<file path="config.mk">
export PLATFORM = ihp-sg13g2
export DESIGN_NAME = avsddac_sample_sequencer
export DESIGN_NICKNAME = d
export VERILOG_FILES = /design/src/rtl/avsddac_pkg.sv /design/src/rtl/avsddac_code_fifo.sv /design/src/rtl/avsddac_sample_sequencer.sv
export SDC_FILE = /design/constraint.sdc
export NUM_CORES = 1
export LEC_CHECK = 0
export BUFFER_PORTS_ARGS = -buffer_cell sg13g2_buf_2
export CAP_MARGIN = 5
export CORE_MARGIN = 20
export CORE_UTILIZATION = 62
export CTS_CLUSTER_DIAMETER = 200
export DETAILED_ROUTE_END_ITERATION = 8
export PLACE_DENSITY_LB_ADDON = 0.05
export SYNTH_ARGS = -nofsm -noshare
export SYNTH_HDL_FRONTEND = slang
export SYNTH_SLANG_ARGS = --single-unit
</file>
<file path="constraint.sdc">
create_clock -name clk -period 4.75 [get_ports clk]
set_clock_uncertainty 0.2 [all_clocks]
set_input_delay 0.7125 -clock clk [delete_from_list [all_inputs] [get_ports clk]]
set_output_delay 0.7125 -clock clk [all_outputs]
set_load 0.03 [all_outputs]
</file>
<file path="src/rtl/avsddac_pkg.sv">
// Shared constants and state encoding for the avsddac sample sequencer.
package avsddac_pkg;

  localparam int unsigned DAC_DW         = 10;
  localparam int unsigned DAC_RESET_CODE = 0;

  typedef enum logic {
    IDLE = 1'b0,
    RUN  = 1'b1
  } seq_state_e;

endpackage

</file>
<file path="src/rtl/avsddac_code_fifo.sv">
// Small synchronous code FIFO with flush and occupancy level; head is read combinationally.
module avsddac_code_fifo #(
  parameter int unsigned DW    = 10,
  parameter int unsigned DEPTH = 4,
  localparam int unsigned AW   = $clog2(DEPTH),
  localparam int unsigned LW   = AW + 1
) (
  input  logic          clk,
  input  logic          rst_n,
  input  logic          push,
  input  logic          pop,
  input  logic          flush,
  input  logic [DW-1:0] wdata,
  output logic [DW-1:0] rdata,
  output logic [LW-1:0] level,
  output logic          full,
  output logic          empty
);

  logic [DW-1:0] mem [DEPTH];
  logic [AW-1:0] wptr;
  logic [AW-1:0] rptr;
  logic          do_push;
  logic          do_pop;

  assign full    = (level == LW'(DEPTH));
  assign empty   = (level == '0);
  assign do_push = push && !full && !flush;
  assign do_pop  = pop && !empty && !flush;
  assign rdata   = mem[rptr];

  always_ff @(posedge clk) begin
    if (do_push) begin
      mem[wptr] <= wdata;
    end
  end

  // Pointers wrap naturally because DEPTH is a power of two.
  always_ff @(posedge clk or negedge rst_n) begin
    if (!rst_n) begin
      wptr  <= '0;
      rptr  <= '0;
      level <= '0;
    end else if (flush) begin
      wptr  <= '0;
      rptr  <= '0;
      level <= '0;
    end else begin
      if (do_push) begin
        wptr <= wptr + AW'(1);
      end
      if (do_pop) begin
        rptr <= rptr + AW'(1);
      end
      level <= level + LW'(do_push) - LW'(do_pop);
    end
  end

endmodule

</file>
<file path="src/rtl/avsddac_sample_sequencer.sv">
// Paces codes from the core FIFO onto the DAC D bus at a programmable, jitter-free sample rate.
module avsddac_sample_sequencer
  import avsddac_pkg::*;
#(
  parameter int unsigned     DW         = DAC_DW,
  parameter int unsigned     DEPTH      = 4,
  parameter int unsigned     DIVW       = 16,
  parameter logic [DW-1:0]   RESET_CODE = DW'(DAC_RESET_CODE),
  localparam int unsigned    LW         = $clog2(DEPTH) + 1
) (
  input  logic            clk,
  input  logic            rst_n,
  input  logic            en,
  input  logic [DIVW-1:0] div,
  input  logic            flush,
  input  logic            in_valid,
  input  logic [DW-1:0]   in_data,
  output logic            in_ready,
  output logic [DW-1:0]   dac_d,
  output logic            sample_strobe,
  output logic [LW-1:0]   fifo_level,
  output logic            underrun,
  input  logic            underrun_clr
);

  seq_state_e      state_q;
  seq_state_e      state_d;
  logic [DIVW-1:0] cnt_q;
  logic [DIVW-1:0] cnt_d;
  logic [DIVW-1:0] period_q;
  logic [DIVW-1:0] period_d;
  logic            tick;
  logic            pop;
  logic            underrun_set;
  logic            fifo_full;
  logic            fifo_empty;
  logic [DW-1:0]   fifo_head;

  assign in_ready     = !fifo_full && !flush;
  assign pop          = tick && !fifo_empty && !flush;
  assign underrun_set = tick && (fifo_empty || flush);

  avsddac_code_fifo #(
    .DW    (DW),
    .DEPTH (DEPTH)
  ) u_fifo (
    .clk   (clk),
    .rst_n (rst_n),
    .push  (in_valid && in_ready),
    .pop   (pop),
    .flush (flush),
    .wdata (in_data),
    .rdata (fifo_head),
    .level (fifo_level),
    .full  (fifo_full),
    .empty (fifo_empty)
  );

  always_ff @(posedge clk or negedge rst_n) begin
    if (!rst_n) begin
      state_q  <= IDLE;
      cnt_q    <= '0;
      period_q <= '0;
    end else begin
      state_q  <= state_d;
      cnt_q    <= cnt_d;
      period_q <= period_d;
    end
  end

  // Divider: the period is relatched only at a wrap so div edits never shorten a sample.
  always_comb begin
    state_d  = state_q;
    cnt_d    = cnt_q;
    period_d = period_q;
    tick     = 1'b0;
    case (state_q)
      IDLE: begin
        cnt_d = '0;
        if (en) begin
          state_d  = RUN;
          period_d = div;
        end
      end
      RUN: begin
        if (!en) begin
          state_d = IDLE;
          cnt_d   = '0;
        end else if (cnt_q == period_q) begin
          tick     = 1'b1;
          cnt_d    = '0;
          period_d = div;
        end else begin
          cnt_d = cnt_q + DIVW'(1);
        end
      end
      default: begin
        state_d = IDLE;
        cnt_d   = '0;
      end
    endcase
  end

  always_ff @(posedge clk or negedge rst_n) begin
    if (!rst_n) begin
      dac_d         <= RESET_CODE;
      sample_strobe <= 1'b0;
      underrun      <= 1'b0;
    end else begin
      sample_strobe <= tick;
      if (pop) begin
        dac_d <= fifo_head;
      end
      if (underrun_set) begin
        underrun <= 1'b1;
      end else if (underrun_clr) begin
        underrun <= 1'b0;
      end
    end
  end

endmodule

</file>
<file path="ihp-sg13g2_excerpts/config.mk">
# Some lines of ihp-sg13g2/config.mk
# The design's config.mk overrides what is set with ?=.
export DONT_USE_CELLS += \
sg13g2_lgcp_1 \
sg13g2_sighold \
sg13g2_slgcp_1 \
sg13g2_dfrbp_2
export MIN_ROUTING_LAYER    ?= Metal2
export MAX_ROUTING_LAYER    ?= Metal5
</file>
<file path="ihp-sg13g2_excerpts/tech.lef">
# Some lines of ihp-sg13g2/lef/sg13g2_tech.lef
LAYER Metal2
  TYPE ROUTING ;
  DIRECTION VERTICAL ;
  PITCH 0.48 ;
  WIDTH 0.20 ;
END Metal2
LAYER Metal3
  TYPE ROUTING ;
  DIRECTION HORIZONTAL ;
  PITCH 0.42 ;
  WIDTH 0.20 ;
END Metal3
LAYER Metal4
  TYPE ROUTING ;
  DIRECTION VERTICAL ;
  PITCH 0.48 ;
  WIDTH 0.20 ;
END Metal4
LAYER Metal5
  TYPE ROUTING ;
  DIRECTION HORIZONTAL ;
  PITCH 0.42 ;
  WIDTH 0.20 ;
END Metal5
# Some lines of ihp-sg13g2/lef/sg13g2_stdcell.lef
SITE CoreSite
  CLASS CORE ;
  SIZE 0.48 BY 3.78 ;
END CoreSite
</file>
<file path="ihp-sg13g2_excerpts/setRC.tcl">
# Some lines of ihp-sg13g2/setRC.tcl
# Resistance in kohm and capacitance in pF, per um of wire. Final timing uses extracted values instead.
set_layer_rc -layer Metal2 -resistance 2.53519E-03 -capacitance 1.69121E-04
set_layer_rc -layer Metal3 -resistance 1.54329E-03 -capacitance 1.82832E-04
set_layer_rc -layer Metal4 -resistance 6.31424E-04 -capacitance 1.66454E-04
set_layer_rc -layer Metal5 -resistance 6.84051E-04 -capacitance 8.57431E-05
set_wire_rc -signal -resistance 2.07259E-03 -capacitance 1.73072E-04
set_wire_rc -clock -resistance 2.48603E-03 -capacitance 1.44812E-04
</file>
<file path="ihp-sg13g2_excerpts/cells.lib">
/* Excerpt of the cell library that the flow read, with its values unchanged. Cells: for some kinds
   of gate, the type with the most instances after synthesis (run 1). It also covers part of the
   worst setup path after layout (run 1). Some of that path's arcs have their delay table, with only
   the index points near the path's slews and loads. Of an arc's conditions, only those that set its
   delay on the path are kept. Other cells, attributes and tables are omitted. */
/* ihp-sg13g2/lib/sg13g2_stdcell_typ_1p20V_25C.lib */
library (sg13g2_stdcell_typ_1p20V_25C) {
  delay_model : table_lookup;
  capacitive_load_unit (1,pf);
  leakage_power_unit : "1pW";
  time_unit : "1ns";
  voltage_unit : "1V";
  nom_temperature : 25;
  nom_voltage : 1.2;
  operating_conditions (sg13g2_stdcell_typ_1p20V_25C) {
    process : 1;
    temperature : 25;
    voltage : 1.2;
  }
  lu_table_template (TIMING_DELAY_7x7ds1) {
    variable_1 : input_net_transition;
    variable_2 : total_output_net_capacitance;
  }
  cell (sg13g2_a21oi_2) {
    area : 14.5152;
    pin (Y) {
      direction : "output";
      function : "!((A1*A2)+B1)";
      max_capacitance : 0.6;
      timing () {
        related_pin : "A2";
        timing_sense : negative_unate;
        timing_type : combinational;
        cell_rise (TIMING_DELAY_7x7ds1) {
          index_1 ("0.174, 0.3294, 0.6408");
          index_2 ("0.001, 0.0468");
          values ( \
            "0.0945351, 0.246691", \
            "0.115043, 0.29586", \
            "0.139365, 0.374467" \
          );
        }
      }
    }
    pin (A1) {
      direction : "input";
      capacitance : 0.00581304;
    }
    pin (A2) {
      direction : "input";
      capacitance : 0.00608028;
    }
    pin (B1) {
      direction : "input";
      capacitance : 0.00564011;
    }
  }
  cell (sg13g2_buf_1) {
    area : 7.2576;
    pin (X) {
      direction : "output";
      function : "A";
      max_capacitance : 0.3;
      timing () {
        related_pin : "A";
        timing_sense : positive_unate;
        timing_type : combinational;
        cell_rise (TIMING_DELAY_7x7ds1) {
          index_1 ("0.0186, 0.0966, 0.174, 0.3294");
          index_2 ("0.0234, 0.039, 0.0648, 0.108");
          values ( \
            "0.115315, 0.158891, 0.230819, 0.350969", \
            "0.149228, 0.192875, 0.26469, 0.385024", \
            "0.170779, 0.214343, 0.286279, 0.406452", \
            "0.202704, 0.246186, 0.317797, 0.437829" \
          );
        }
      }
    }
    pin (A) {
      direction : "input";
      capacitance : 0.00226339;
    }
  }
  cell (sg13g2_dfrbpq_1) {
    area : 48.9888;
    cell_leakage_power : 510.516;
    pin (Q) {
      direction : "output";
      function : "IQ";
      max_capacitance : 0.3;
    }
    pin (CLK) {
      direction : "input";
      capacitance : 0.00276968;
    }
    pin (D) {
      direction : "input";
      capacitance : 0.00141962;
    }
    pin (RESET_B) {
      direction : "input";
      capacitance : 0.00508666;
    }
    ff (IQ,IQN) {
      clear : "RESET_B'";
      clocked_on : "CLK";
      next_state : "D";
    }
  }
  cell (sg13g2_mux2_1) {
    area : 18.144;
    cell_leakage_power : 246.339;
    pin (X) {
      direction : "output";
      function : "(!S*A0)+(S*A1)";
      max_capacitance : 0.3;
      timing () {
        related_pin : "S";
        timing_sense : negative_unate;
        timing_type : combinational;
        when : "(A0 * !A1)";
        cell_fall (TIMING_DELAY_7x7ds1) {
          index_1 ("0.0966, 0.174, 0.3294");
          index_2 ("0.001, 0.0234, 0.039");
          values ( \
            "0.171992, 0.237997, 0.274246", \
            "0.193266, 0.259153, 0.295551", \
            "0.223782, 0.289763, 0.326061" \
          );
        }
      }
    }
    pin (A0) {
      direction : "input";
      capacitance : 0.00278055;
    }
    pin (A1) {
      direction : "input";
      capacitance : 0.00288461;
    }
    pin (S) {
      direction : "input";
      capacitance : 0.00505031;
    }
  }
  cell (sg13g2_nor2_1) {
    area : 7.2576;
    cell_leakage_power : 82.9235;
    pin (Y) {
      direction : "output";
      function : "!(A+B)";
      max_capacitance : 0.3;
    }
    pin (A) {
      direction : "input";
      capacitance : 0.00304068;
    }
    pin (B) {
      direction : "input";
      capacitance : 0.00291906;
    }
  }
  cell (sg13g2_nor4_1) {
    area : 10.8864;
    pin (Y) {
      direction : "output";
      function : "!(A+B+C+D)";
      max_capacitance : 0.3;
      timing () {
        related_pin : "B";
        timing_sense : negative_unate;
        timing_type : combinational;
        cell_rise (TIMING_DELAY_7x7ds1) {
          index_1 ("0.0186, 0.0966, 0.174");
          index_2 ("0.001, 0.0234");
          values ( \
            "0.110973, 0.377816", \
            "0.136035, 0.404107", \
            "0.152795, 0.425111" \
          );
        }
      }
    }
    pin (A) {
      direction : "input";
      capacitance : 0.00298675;
    }
    pin (B) {
      direction : "input";
      capacitance : 0.003003;
    }
    pin (C) {
      direction : "input";
      capacitance : 0.00297233;
    }
    pin (D) {
      direction : "input";
      capacitance : 0.00283259;
    }
  }
  cell (sg13g2_xor2_1) {
    area : 14.5152;
    pin (X) {
      direction : "output";
      function : "(A^B)";
      max_capacitance : 0.3;
      timing () {
        related_pin : "A";
        timing_sense : positive_unate;
        timing_type : combinational;
        when : "!B";
        cell_fall (TIMING_DELAY_7x7ds1) {
          index_1 ("0.0966, 0.174, 0.3294");
          index_2 ("0.001, 0.0234");
          values ( \
            "0.116582, 0.179129", \
            "0.136023, 0.200303", \
            "0.163493, 0.231387" \
          );
        }
      }
    }
    pin (A) {
      direction : "input";
      capacitance : 0.00574527;
    }
    pin (B) {
      direction : "input";
      capacitance : 0.00513561;
    }
  }
}
</file>
Yosys cells after proc, flatten, opt, wreduce, memory -nomap -nowiden
Memory sizes are Yosys's and may differ from the RTL's. A register that Yosys moved wholly into a read port is not among the register bits. Cells that the tools add are included. Widths: inputs -> output; s select.

Add/sub/neg operators: 5. Eq/ne operators: 5. Muxes and demuxes: 20. Bitwise logic cells: 1. Reductions and logical operators: 19.

Operator list (count): $mux 16 (5); $pmux 16 s2 (2); $add 16x1->16 const B (1); $eq 16x16->1 (1); $logic_and 1x1->1 (9); $mux 1 (8); $mux 2 (4); $reduce_bool 2->1 (3); $add 2x1->2 const B (2); $logic_not 1->1 (4); $ne 2x2->1 const B (2); $add 3x1->3 (1); $eq 3x3->1 const B (1); $logic_not 3->1 (1); $mux 3 (1); $reduce_and 3->1 (1); $sub 3x1->3 (1); $ne 2x1->1 const B (1); $logic_or 1x1->1 (1); $not 1->1 (1).

Register bits: 42. RAM bits: 40. Bits of input ports: 32. Output and inout bits: 16. Logic and storage cells: 59. Memories kept: 1.

Memories: u_fifo.mem (depth 4, bits a word 10, rd ports 1, clocked after Yosys merged registers in 1, write ports 1, RTL line avsddac_code_fifo.sv:20) `logic [DW-1:0] mem [DEPTH];`.

Depth between registers and ports, before layout
Gate-level depths: netlist (run 1).

Depth after elaboration: 10. Gate-level depth with buffers: 8. Depth with buffers taken out: 6.

By module
From an unflattened synthesis (run 1), not the netlist that was laid out.

Cells, all modules: 308. Area, all modules: 7656.7 um^2.

Modules (own cells, without submodules): avsddac_code_fifo (instances 1, cells each 153, area an instance 4042.4 um^2, sequential area each 2302.5 um^2); avsddac_sample_sequencer (instances 1, cells each 155, area an instance 3614.3 um^2, sequential area each 2204.5 um^2).

Worst setup path after synthesis (run 1)
OpenSTA, ideal clock, no wires.

Path kind: input port to flip-flop. From: input flush. To: memory u_fifo.mem[1][0]. Setup time: 118 ps. Data arrival time: 1673 ps. Data required time: 4432 ps. Slack: 2759 ps. Stages on the path: 6. Path buffers: 1. Cell sequence: a21oi_1 -> and2_1 -> nand2_1 -> or2_1 -> buf_1 -> mux2_1.

Longest elaborated chain between the ends: 7.

Ends and longest elaborated chain: start: declaration (RTL line avsddac_sample_sequencer.sv:15) `input logic flush,`; $logic_not 1->1 * (RTL line avsddac_code_fifo.sv:28, avsddac_sample_sequencer.sv:39); $logic_and 1x1->1 (RTL line avsddac_sample_sequencer.sv:39) `assign in_ready = !fifo_full && !flush;`; $logic_and 1x1->1 (RTL line avsddac_sample_sequencer.sv:49) `.push (in_valid && in_ready),`; $logic_and 1x1->1 (RTL line avsddac_code_fifo.sv:28) `assign do_push = push && !full && !flush;`; $logic_and 1x1->1 * (RTL line avsddac_code_fifo.sv:28); $mux 1 * (RTL line avsddac_code_fifo.sv:33) `if (do_push) begin`; $mux 1 (implied by the code) * (RTL line avsddac_code_fifo.sv:34) `mem[wptr] <= wdata;`; end: declaration (RTL line avsddac_code_fifo.sv:20).

Mark *: on every way between the ends. The rest lies on a longest branch, timed or not.

Final worst setup path (run 1)
From: register cnt_q[4]. To: register period_q[4].

Longest elaborated chain between the ends: 3.

Ends and longest elaborated chain: start: declaration (RTL line avsddac_sample_sequencer.sv:28) `logic [DIVW-1:0] cnt_q;`; start signal: assignment (RTL line avsddac_sample_sequencer.sv:66) `cnt_q <= cnt_d;`; $eq 16x16->1 (RTL line avsddac_sample_sequencer.sv:89) `end else if (cnt_q == period_q) begin`; $ne 2x1->1 (no line); $reduce_and 3->1 (no line); end signal: assignment (RTL line avsddac_sample_sequencer.sv:67) `period_q <= period_d;`; end: declaration (RTL line avsddac_sample_sequencer.sv:30) `logic [DIVW-1:0] period_q;`.

No other way between the ends. A chain may end at the register's enable or synchronous reset.

The excerpt's cells in the synthesized netlist (run 1)
Cells by type: dfrbpq_1 (count 92, total area 4507.0 um^2); mux2_1 (count 69, total area 1251.9 um^2); nor2_1 (count 26, total area 188.7 um^2); xor2_1 (count 25, total area 362.9 um^2); buf_1 (count 9, total area 65.3 um^2); nor4_1 (count 5, total area 54.4 um^2); a21oi_2 (count 1, total area 14.5 um^2); other types (18) (count 76, total area 1014.2 um^2); all cells (count 303, total area 7459.0 um^2).

Worst setup path after layout (run 1), arc by arc
With extracted wires. A load is pins plus wire; the timer also models wire resistance, so a delay can differ from the table's value at that load.

Path kind: flip-flop to flip-flop. Clock arrival at the launching flip-flop: 0.3324 ns.

Arc by arc: dfrbpq_1 (timing arc CLK->Q, transitions rise->fall, wire delay to the input 0.0000 ns, input slew 0.0339 ns, load capacitance 0.0311 pF, cell delay 0.2331 ns, arrival at the output 0.5655 ns); xor2_1 (timing arc A->X, transitions fall->fall, wire delay to the input 0.0002 ns, input slew 0.1008 ns, load capacitance 0.0039 pF, cell delay 0.1257 ns, arrival at the output 0.6914 ns); nor4_1 (timing arc B->Y, transitions fall->rise, wire delay to the input 0.0000 ns, input slew 0.0551 ns, load capacitance 0.0156 pF, cell delay 0.2966 ns, arrival at the output 0.9880 ns); nand4_1 (timing arc B->Y, transitions rise->fall, wire delay to the input 0.0003 ns, input slew 0.3086 ns, load capacitance 0.0214 pF, cell delay 0.3393 ns, arrival at the output 1.3276 ns); a21oi_2 (timing arc A2->Y, transitions fall->rise, wire delay to the input 0.0003 ns, input slew 0.2924 ns, load capacitance 0.0218 pF, cell delay 0.1891 ns, arrival at the output 1.5170 ns); buf_1 (timing arc A->X, transitions rise->rise, wire delay to the input 0.0002 ns, input slew 0.1374 ns, load capacitance 0.0349 pF, cell delay 0.1924 ns, arrival at the output 1.7095 ns); buf_1 (timing arc A->X, transitions rise->rise, wire delay to the input 0.0006 ns, input slew 0.1480 ns, load capacitance 0.0562 pF, cell delay 0.2544 ns, arrival at the output 1.9646 ns); mux2_1 (timing arc S->X, transitions rise->fall, wire delay to the input 0.0004 ns, input slew 0.2333 ns, load capacitance 0.0030 pF, cell delay 0.2107 ns, arrival at the output 2.1757 ns).

Data arrival time: 2.1757 ns. Data required time: 4.7677 ns. Slack: 2.5920 ns.

==> flow_metrics.py, run 1 <==
metrics = {
    "synthesis": {
        "synth_xor_xnor_area_share_pct": 6.422,
        "ys_warn_count": 1,
        "synth-compound-area-share_pct": 1.119,
        "syn_area_per_cell_um2": 24.62,
        "ys_ff_latch": 92,
        "muxShareOfSynthArea_pct": 21.89,
        "yosysSeqAreaShare_pct": 60.42,
        "synthDistinctLibCells": 25,
        "synth_area_um2": 7459,
        "synth_comb_area_leader": "multiplexers",
        "yosys.area_share.simple_pct": 8.003,
        "syn-instance-count": 303,
    },
    "sta": {
        "setup_tns_ps": 0,
        "tightest_slew_ps": 354.1,
        "report.final.slew_viol_count": 0,
        "post-route-period-util_pct": 45.43,
        "setup_viol": 0,
        "rsz0062_at_grt": "false",
        "finalCriticalPeriod_ps": 2158,
        "fmax_mhz": 463.4,
        "final_hold_viol_count": 0,
        "relSlewSlack_pct": 85.88,
        "drv_fanout": 1,
    },
    "die": {
        "tap_cells": 0,
        "rows": 28,
        "die_area_um2": 22410,
        "start_util_pct": 64.40,
        "pin_count": 48,
        "fp.dieH_um": 149.7,
        "die_width_um": 149.7,
        "coreArea_um2": 11580,
    },
    "min_path": {
        "min_path_type": "register to register",
    },
    "worst_setup_path": {
        "r2r-start": "cnt_q[4]",
        "path_cells": "xor2_1, nor4_1, nand4_1, a21oi_2, buf_1, buf_1, mux2_1",
        "cp-start-kind": "register",
        "slowest_delay_ps": 340,
        "crit_type": "register to register",
        "endpoint": "period_q[4]",
        "crit_fanout": 8,
        "r2r_cells": 7,
        "startpoint": "cnt_q[4]",
        "critPathArrivalTime_ps": 2180,
        "rr_endpoint": "period_q[4]",
        "critPathRequiredTime_ps": 4770,
        "slowest_stage": "nand4_1",
        "ff2ff_setup_slack_ps": 2590,
        "endpoint_kind": "register",
        "path_common_cell": "buf_1",
    },
    "routing": {
        "metal3RoutedLength_um": 4402,
        "routedWlPerCell_um": 26.66,
        "drc": 0,
        "ant_nets": 0,
        "drt-metal2-wl_um": 6365,
        "drt_iter0_drc": 128,
        "vias_per_cell": 5.928,
        "drt_wl_total_um": 11140,
        "route.metal4.wl_um": 374,
        "drt_first_pass_iters": 4,
        "top_layer": "Metal4",
        "num_vias": 2478,
    },
    "power": {
        "swShare_pct": 15.17,
        "p_clk_share_pct": 24.1,
        "p_leak_nw": 242.6,
        "irDropWorstVdd_v": 0.002323,
        "power_density_nw_per_um2": 211.7,
        "intPower_mw": 1.548,
        "pwr-share-comb_pct": 7.8,
        "seqPwrFrac_pct": 68.1,
        "switching_power_uw": 276.9,
    },
    "global_routing": {
        "grt_max_degree": 17,
        "antenna_found_initial": 0,
        "grt_pass1_wl_um": 17550,
        "grt_pass1_vias": 2586,
        "grt_remaining_overflow": 0,
        "track_usage_pct": 7.192,
    },
    "cts": {
        "cts_buffers": 17,
        "clock_latency_ps": 330,
        "clock-sinks": 92,
        "cts_hold_buf": 0,
        "cts_setup_buffers": 0,
        "root_buffer": "buf_4",
        "cts_buffer_depth": 2,
        "h-tree-depth": 4,
        "cts_tree": "built",
        "path_clk_slew_ps": 30,
        "ctsResizeCount": 0,
    },
    "layout": {
        "layout.nets": 448,
        "final_common_cell": "dfrbpq_1",
        "num_antenna_cells": 0,
        "drive_above_1_share_pct": 15.79,
        "area.growth.synth_to_final_pct": 15.59,
        "mostFrequentLayoutCells": "92 x dfrbpq_1, 69 x mux2_1, 47 x buf_2",
        "stdcell_area_um2": 8622,
    },
    "job": {
        "maxCapViolCount": 0,
    },
    "placed_design": {
        "hpwl_um": 8347,
        "routabilityCongestion": 0.4837,
        "place_area_um2": 8208,
        "portBuffers": 47,
    },
    "outcome": {
        "status": "finished with violations",
        "violations": "fanout limit",
    },
}
## critical path: cells and delay by family (launching register included)
kind | cells | cell delay (ps)
AND/OR/NAND/NOR | 2 | 640
multiplexers | 1 | 210
buffers and inverters | 2 | 440
AO/OA/AOI/OAI | 1 | 190
XOR/XNOR | 1 | 130
flip-flops | 1 | 230
## final cells by class
cell class | count | area (µm²)
clock buffer | 17 | 391.9
clock inverter | 4 | 21.77
fill | 472 | 2961
inverter | 10 | 54.43
multi-input combinational | 189 | 2792
sequential | 92 | 4507
tie | 40 | 290.3
timing repair buffer | 66 | 564.3
## registers in the layout, summed over array words and instances (netlist names)
name           cells
u_fifo.mem        40
u_fifo.wptr        2
u_fifo.level       3
sample_strobe      1
u_fifo.rptr        2
period_q          16
cnt_q             16
dac_d             10
state_q            1
underrun           1
## how the worst min path moves through the flow
stage,start,to,slack [ps],cells past startpoint
2_1_floorplan,u_fifo.mem[1][9],u_fifo.mem[1][9],100,1
3_3_place_gp,underrun,underrun,80,2
3_5_place_dp,underrun,underrun,90,2
4_1_cts,underrun,underrun,110,2
5_1_grt,u_fifo.mem[1][3],u_fifo.mem[1][3],130,1
6_report,underrun,underrun,110,2
## Yosys cell counts
library cell	n	area, µm²
and4_1	1	14.52
nand2_1	11	79.83
buf_1	9	65.32
and2_1	1	9.072
xnor2_1	8	116.1
tiehi	1	7.258
inv_1	10	54.43
or2_1	1	9.072
nor4_2	1	21.77
nand2b_1	3	27.22
nand4_1	6	65.32
o21ai_1	5	45.36
nor2_1	26	188.7
a21oi_2	1	14.52
nand3_1	12	108.9
mux4_1	10	381.0
xor2_1	25	362.9
a21oi_1	1	9.072
mux2_1	69	1252
nor3_1	2	18.14
a221oi_1	1	14.52
buf_2	1	9.072
buf_8	1	23.59
nor4_1	5	54.43
dfrbpq_1	92	4507
## power groups by stage
stage	sequential (mW)	clock, mW	combinational (mW)
4_1_cts	1.24	0.449	0.144
3_5_place_dp	1.25	0	0.141
5_1_grt	1.25	0.477	0.155
2_1_floorplan	1.24	0	0.107
6_report	1.24	0.440	0.142
3_3_place_gp	1.25	0	0.137
## per-stage QoR
stage                     util [%]  worst slack [ps]  hold WS [ps]  power (mW)  instances
after floorplan                  -              2759         98.72       1.346        342
after global placement       70.86              2654         80.94       1.389        397
after detailed placement     70.86              2612         92.26       1.396        397
after CTS                    74.44              2605         106.4       1.838        418
after global routing         74.44              2441         129.6       1.885        418
final                        74.44              2592         110.3       1.825        418
## routing by layer
metal / global-route usage, % / up-vias
Metal5: 0 / -
Metal4: 0 / 0
Metal3: 9.877 / 55
Metal2: 20.17 / 1087
Metal1: - / 1336
## kinds of logic after synthesis
group,Yosys count
buffers and inverters,21
AOI/OAI and AO/OA,8
other,1
DFF,92
muxes,79
and+or+nand+nor,69
xor gates and xnor gates,33
Power figures use the tool's default switching activity.
==> inputs of run 2 (changes only) <==
--- a/config.mk
+++ b/config.mk
@@ -8,7 +8,7 @@
 export BUFFER_PORTS_ARGS = -buffer_cell sg13g2_buf_2
 export CAP_MARGIN = 5
 export CORE_MARGIN = 20
-export CORE_UTILIZATION = 62
+export CORE_UTILIZATION = 58
 export CTS_CLUSTER_DIAMETER = 200
 export DETAILED_ROUTE_END_ITERATION = 8
 export PLACE_DENSITY_LB_ADDON = 0.05
==> constraint.sdc (replaced) <==
create_clock -name clk -period 2.25 [get_ports clk]
set_clock_uncertainty 0.2 [all_clocks]
set_input_delay 0.3375 -clock clk [delete_from_list [all_inputs] [get_ports clk]]
set_output_delay 0.3375 -clock clk [all_outputs]
set_load 0.03 [all_outputs]
==> flow_metrics.py, run 2 (synthesis results as in run 1) <==
metrics = {
    "global_routing": {
        "grt_remaining_overflow": 0,
        "grt_max_degree": 17,
        "grt_pass1_vias": 2843,
        "track_usage_pct": 6.965,
        "antenna_found_initial": 0,
        "grt_pass1_wl_um": 18540,
    },
    "sta": {
        "tightest_slew_ps": 291.7,
        "fmax_mhz": 545.1,
        "rsz0062_at_grt": "false",
        "drv_fanout": 1,
        "finalCriticalPeriod_ps": 1835,
        "final_hold_viol_count": 0,
        "report.final.slew_viol_count": 0,
        "post-route-period-util_pct": 81.54,
        "setup_tns_ps": 0,
        "setup_viol": 0,
        "relSlewSlack_pct": 88.37,
    },
    "worst_setup_path": {
        "endpoint_kind": "register",
        "critPathArrivalTime_ps": 1850,
        "crit_type": "register to register",
        "ff2ff_setup_slack_ps": 420,
        "crit_fanout": 8,
        "critPathRequiredTime_ps": 2270,
        "cp-start-kind": "register",
    },
    "power": {
        "irDropWorstVdd_v": 0.005427,
        "power_density_nw_per_um2": 430.1,
        "p_leak_nw": 270.5,
    },
    "layout": {
        "mostFrequentLayoutCells": "92 x dfrbpq_1, 69 x mux2_1, 49 x buf_2",
        "layout.nets": 473,
        "largest_reg_flops": 40,
        "area.growth.synth_to_final_pct": 21.11,
        "reg.largest.list": "u_fifo.mem (40), cnt_q (16), period_q (16)",
        "largest-register": "u_fifo.mem",
        "num_antenna_cells": 0,
        "final_common_cell": "dfrbpq_1",
        "stdcell_area_um2": 9034,
        "drive_above_1_share_pct": 15.35,
    },
    "outcome": {
        "status": "finished with violations",
        "violations": "fanout limit",
    },
    "die": {
        "die_width_um": 153.4,
        "fp.dieH_um": 153.4,
        "tap_cells": 0,
        "start_util_pct": 60.32,
        "pin_count": 48,
        "rows": 29,
        "coreArea_um2": 12370,
        "die_area_um2": 23530,
    },
    "job": {
        "maxCapViolCount": 0,
    },
    "cts": {
        "clock-sinks": 92,
        "path_clk_slew_ps": 40,
        "root_buffer": "buf_4",
        "ctsResizeCount": 0,
        "cts_buffer_depth": 2,
        "cts_tree": "built",
        "cts_buffers": 17,
        "h-tree-depth": 4,
        "clock_latency_ps": 340,
    },
    "placed_design": {
        "routabilityCongestion": 0.4908,
        "portBuffers": 47,
        "hpwl_um": 8557,
        "place_area_um2": 8212,
    },
    "routing": {
        "drt_first_pass_iters": 4,
        "metal3RoutedLength_um": 4951,
        "vias_per_cell": 5.833,
        "drt-metal2-wl_um": 6434,
        "drc": 0,
        "routedWlPerCell_um": 25.94,
        "num_vias": 2584,
        "drt_iter0_drc": 98,
        "drt_wl_total_um": 11490,
        "ant_nets": 0,
        "route.metal4.wl_um": 106,
    },
    "min_path": {
        "min_path_type": "input port to register",
    },
}
[run 2: changes by cell type in the layout (fill, tap and decap cells not counted), sizes merged]
cell,change
dlygate4sd3,+25
[run 2: final timing paths]
check,startpoint,endpoint,depth (start not counted)
worst max register to register,cnt_q[0],period_q[1],6
worst min-delay path,in_data[2],u_fifo.mem[3][2],2
worst max-delay path,cnt_q[0],period_q[1],6
max in group asynchronous,rst_n,dac_d[0],3
worst min register to register,underrun,underrun,2
min in group asynchronous,rst_n,cnt_q[15],1
[run 2: timing repair]
| action | 4_1_cts | 5_1_grt |
|---|---|---|
| setup buffers | 0 | 0 |
| hold buffers | 19 | 6 |
| hold endpoints to repair | 19 | 9 |
[run 2: power by group]
part | switching, mW | internal (mW) | total [mW]
sequential | 0.0926 | 2.53 | 2.62
clock | 0.396 | 0.541 | 0.938
combinational | 0.106 | 0.218 | 0.324
total | 0.595 | 3.29 | 3.89
[run 2: area by class of cell]
| cell class | count | area (µm²) |
|---|---|---|
| clock buffer | 17 | 391.9 |
| fill | 521 | 3331 |
| multi-input combinational | 189 | 2792 |
| tie | 40 | 290.3 |
| timing repair buffer | 91 | 976.1 |
| clock inverter | 4 | 21.77 |
| sequential | 92 | 4507 |
| inverter | 10 | 54.43 |
[run 2: worst max-delay path, cell delays in order (launching register included)]
cell      delay [ps]
dfrbpq_1         240
xor2_1           130
nor4_1           230
nand4_1          260
a21oi_2          210
buf_1            250
mux2_1           210
[run 2: per-stage QoR]
| step | utilization, % | setup WS [ps] | hold slack (ps) | std cells | total power [mW] |
|---|---|---|---|---|---|
| after floorplan | - | 571.8 | 98.72 | 342 | 2.842 |
| after global placement | 66.41 | 435.4 | 80.18 | 397 | 2.932 |
| after detailed placement | 66.41 | 392.8 | 92.33 | 397 | 2.945 |
| after CTS | 72.27 | 400.5 | 1.599 | 437 | 3.906 |
| after global routing | 73.06 | 253.7 | 3.446 | 443 | 4.010 |
| final | 73.06 | 415.5 | 17.88 | 443 | 3.886 |
[run 2: layer usage]
metal | share of wire [%] | up-vias | global-route usage, %
Metal1 | - | 1389 | -
Metal2 | 56 | 1176 | 17.90
Metal3 | 43 | 19 | 10.81
Metal4 | 0.92 | 0 | 0
Metal5 | 0 | - | 0
==> inputs of run 3 (changes only) <==
--- a/config.mk
+++ b/config.mk
@@ -8,7 +8,7 @@
 export BUFFER_PORTS_ARGS = -buffer_cell sg13g2_buf_2
 export CAP_MARGIN = 5
 export CORE_MARGIN = 20
-export CORE_UTILIZATION = 58
+export CORE_UTILIZATION = 52
 export CTS_CLUSTER_DIAMETER = 200
 export DETAILED_ROUTE_END_ITERATION = 8
 export PLACE_DENSITY_LB_ADDON = 0.05
==> constraint.sdc (replaced) <==
create_clock -name clk -period 1.5 [get_ports clk]
set_clock_uncertainty 0.2 [all_clocks]
set_input_delay 0.225 -clock clk [delete_from_list [all_inputs] [get_ports clk]]
set_output_delay 0.225 -clock clk [all_outputs]
set_load 0.03 [all_outputs]
==> flow_metrics.py, run 3 (synthesis results as in run 1) <==
metrics = {
    "cts": {
        "cts_buffers": 17,
        "clock-sinks": 92,
        "path_clk_slew_ps": 40,
        "root_buffer": "buf_4",
        "cts_buffer_depth": 2,
        "clock_latency_ps": 330,
        "cts_tree": "built",
        "h-tree-depth": 4,
    },
    "outcome": {
        "violations": "fanout limit, setup timing",
        "status": "finished with violations",
    },
    "sta": {
        "final_hold_viol_count": 0,
        "report.final.slew_viol_count": 0,
        "fmax_mhz": 639.2,
        "rsz0062_at_grt": "true",
        "tightest_slew_ps": 243.5,
        "setup_slack_ps": -64.41,
        "finalCriticalPeriod_ps": 1564,
        "post-route-period-util_pct": 104.3,
        "drv_fanout": 1,
        "setup_viol": 14,
        "relSlewSlack_pct": 90.29,
        "setup_tns_ps": -517.1,
    },
    "worst_setup_path": {
        "slowest_delay_ps": 200,
        "startpoint": "period_q[15]",
        "endpoint_kind": "register",
        "endpoint": "u_fifo.level[1]",
        "cp-start-kind": "register",
        "path_delay_family": "simple AND/OR/NAND/NOR gates",
        "r2r-start": "period_q[15]",
        "crit_fanout": 3,
        "ff2ff_setup_slack_ps": -60,
        "critPathArrivalTime_ps": 1580,
        "slowest_stage": "nor4_2",
        "path_depth": 7,
        "rr_endpoint": "u_fifo.level[1]",
        "critPathRequiredTime_ps": 1520,
        "r2r_cells": 7,
        "path_cells": "xor2_1, nor4_2, nand4_1, buf_4, nor4_2, mux2_1, mux2_1",
        "cp_num_buf_inv": 1,
        "crit_type": "register to register",
    },
    "global_routing": {
        "grt_max_degree": 17,
        "grt_remaining_overflow": 0,
        "grt_pass1_wl_um": 20330,
        "track_usage_pct": 6.986,
        "grt_pass1_vias": 3126,
        "antenna_found_initial": 0,
    },
    "routing": {
        "drt_first_pass_iters": 4,
        "drt_iter0_drc": 88,
        "num_vias": 2784,
        "drt_wl_total_um": 12580,
        "ant_nets": 0,
        "vias_per_cell": 5.491,
        "routedWlPerCell_um": 24.82,
        "drc": 0,
    },
    "placed_design": {
        "routabilityCongestion": 0.4988,
        "hpwl_um": 9385,
        "place_inst": 442,
        "place_area_um2": 8709,
        "portBuffers": 47,
    },
    "layout": {
        "layout.nets": 526,
        "largest_reg_flops": 40,
        "num_antenna_cells": 0,
        "mostFrequentLayoutCells": "76 x dfrbpq_1, 69 x mux2_1, 60 x buf_2",
        "reg.largest.list": "u_fifo.mem (40), cnt_q (16), period_q (16)",
        "nFillCells": 570,
        "area.growth.synth_to_final_pct": 30.89,
        "multi_input_area_um2": 2845,
        "regArea_um2": 4536,
        "largest-register": "u_fifo.mem",
        "stdcell_area_um2": 9763,
        "final_common_cell": "dfrbpq_1",
        "fin_cells": 507,
        "drive_above_1_share_pct": 21.30,
    },
    "die": {
        "die_area_um2": 25520,
        "coreArea_um2": 13550,
        "start_util_pct": 55.03,
        "rows": 30,
        "tap_cells": 0,
        "fp.dieH_um": 159.8,
        "die_width_um": 159.8,
        "pin_count": 48,
    },
    "job": {
        "maxCapViolCount": 0,
    },
    "power": {
        "irDropWorstVdd_v": 0.008690,
        "p_leak_nw": 311.0,
        "power_density_nw_per_um2": 614.5,
    },
    "min_path": {
        "min_path_type": "input port to register",
        "min-delay-start": "flush",
    },
}
==> run 3: cell count changes in the layout (fill, tap and decap cells not counted), sizes merged <==
cell	before	now
buf	83	141
dlygate4sd3	25	31
==> run 3: routing by layer <==
| metal | vias to the layer above | wire length [µm] | global-route usage, % |
|---|---|---|---|
| Metal2 | 1257 | 6583 | 16.86 |
| Metal1 | 1501 | - | - |
| Metal3 | 26 | 5865 | 11.67 |
| Metal4 | 0 | 133 | 0 |
| Metal5 | - | 0 | 0 |
==> run 3: worst min path at each step <==
stage	endpoint	slack (ps)	depth (start not counted)
6_report	u_fifo.wptr[0]	50	5
5_1_grt	u_fifo.wptr[0]	60	5
3_3_place_gp	underrun	80	2
3_5_place_dp	underrun	80	2
2_1_floorplan	state_q	60	0
4_1_cts	u_fifo.wptr[0]	40	5
==> run 3: final cells by class <==
cell class	instances	share of cell area, %
multi-input combinational	189	29.14
timing repair buffer	144	15.81
inverter	10	0.5575
clock buffer	28	4.832
tie	40	2.973
sequential	92	46.46
clock inverter	4	0.2230
==> run 3: per-stage QoR <==
step                      hold slack, ps  worst slack [ps]  utilization [%]  power (mW)
after floorplan                    57.23            -29.10                -       4.274
after global placement             80.76            -47.39            64.26       4.443
after detailed placement           83.74            -73.15            64.26       4.464
after CTS                          35.59            -64.66            71.78       6.030
after global routing               61.99            -140.4            72.03       6.197
final                              53.62            -64.41            72.03       6.000
==> run 3: repair_timing <==
action                                  4_1_cts  5_1_grt
setup buffers                                 2        0
pin swaps                                     6        3
resized for setup                             2       12
cloned                                        0        0
endpoints found under the setup margin       28       38
hold buffers                                 31        0
endpoints found under the hold margin        64        0
==> run 3: where the power goes <==
group | switching (mW) | internal [mW]
combinational | 0.187 | 0.362
clock | 0.618 | 0.894
sequential | 0.135 | 3.80
==> run 3: worst min-delay path: cells and delay by family <==
| kind | cells | cell delay [ps] |
|---|---|---|
| compound gates | 1 | 40 |
| simple gates | 3 | 220 |
| buf+inv | 1 | 60 |
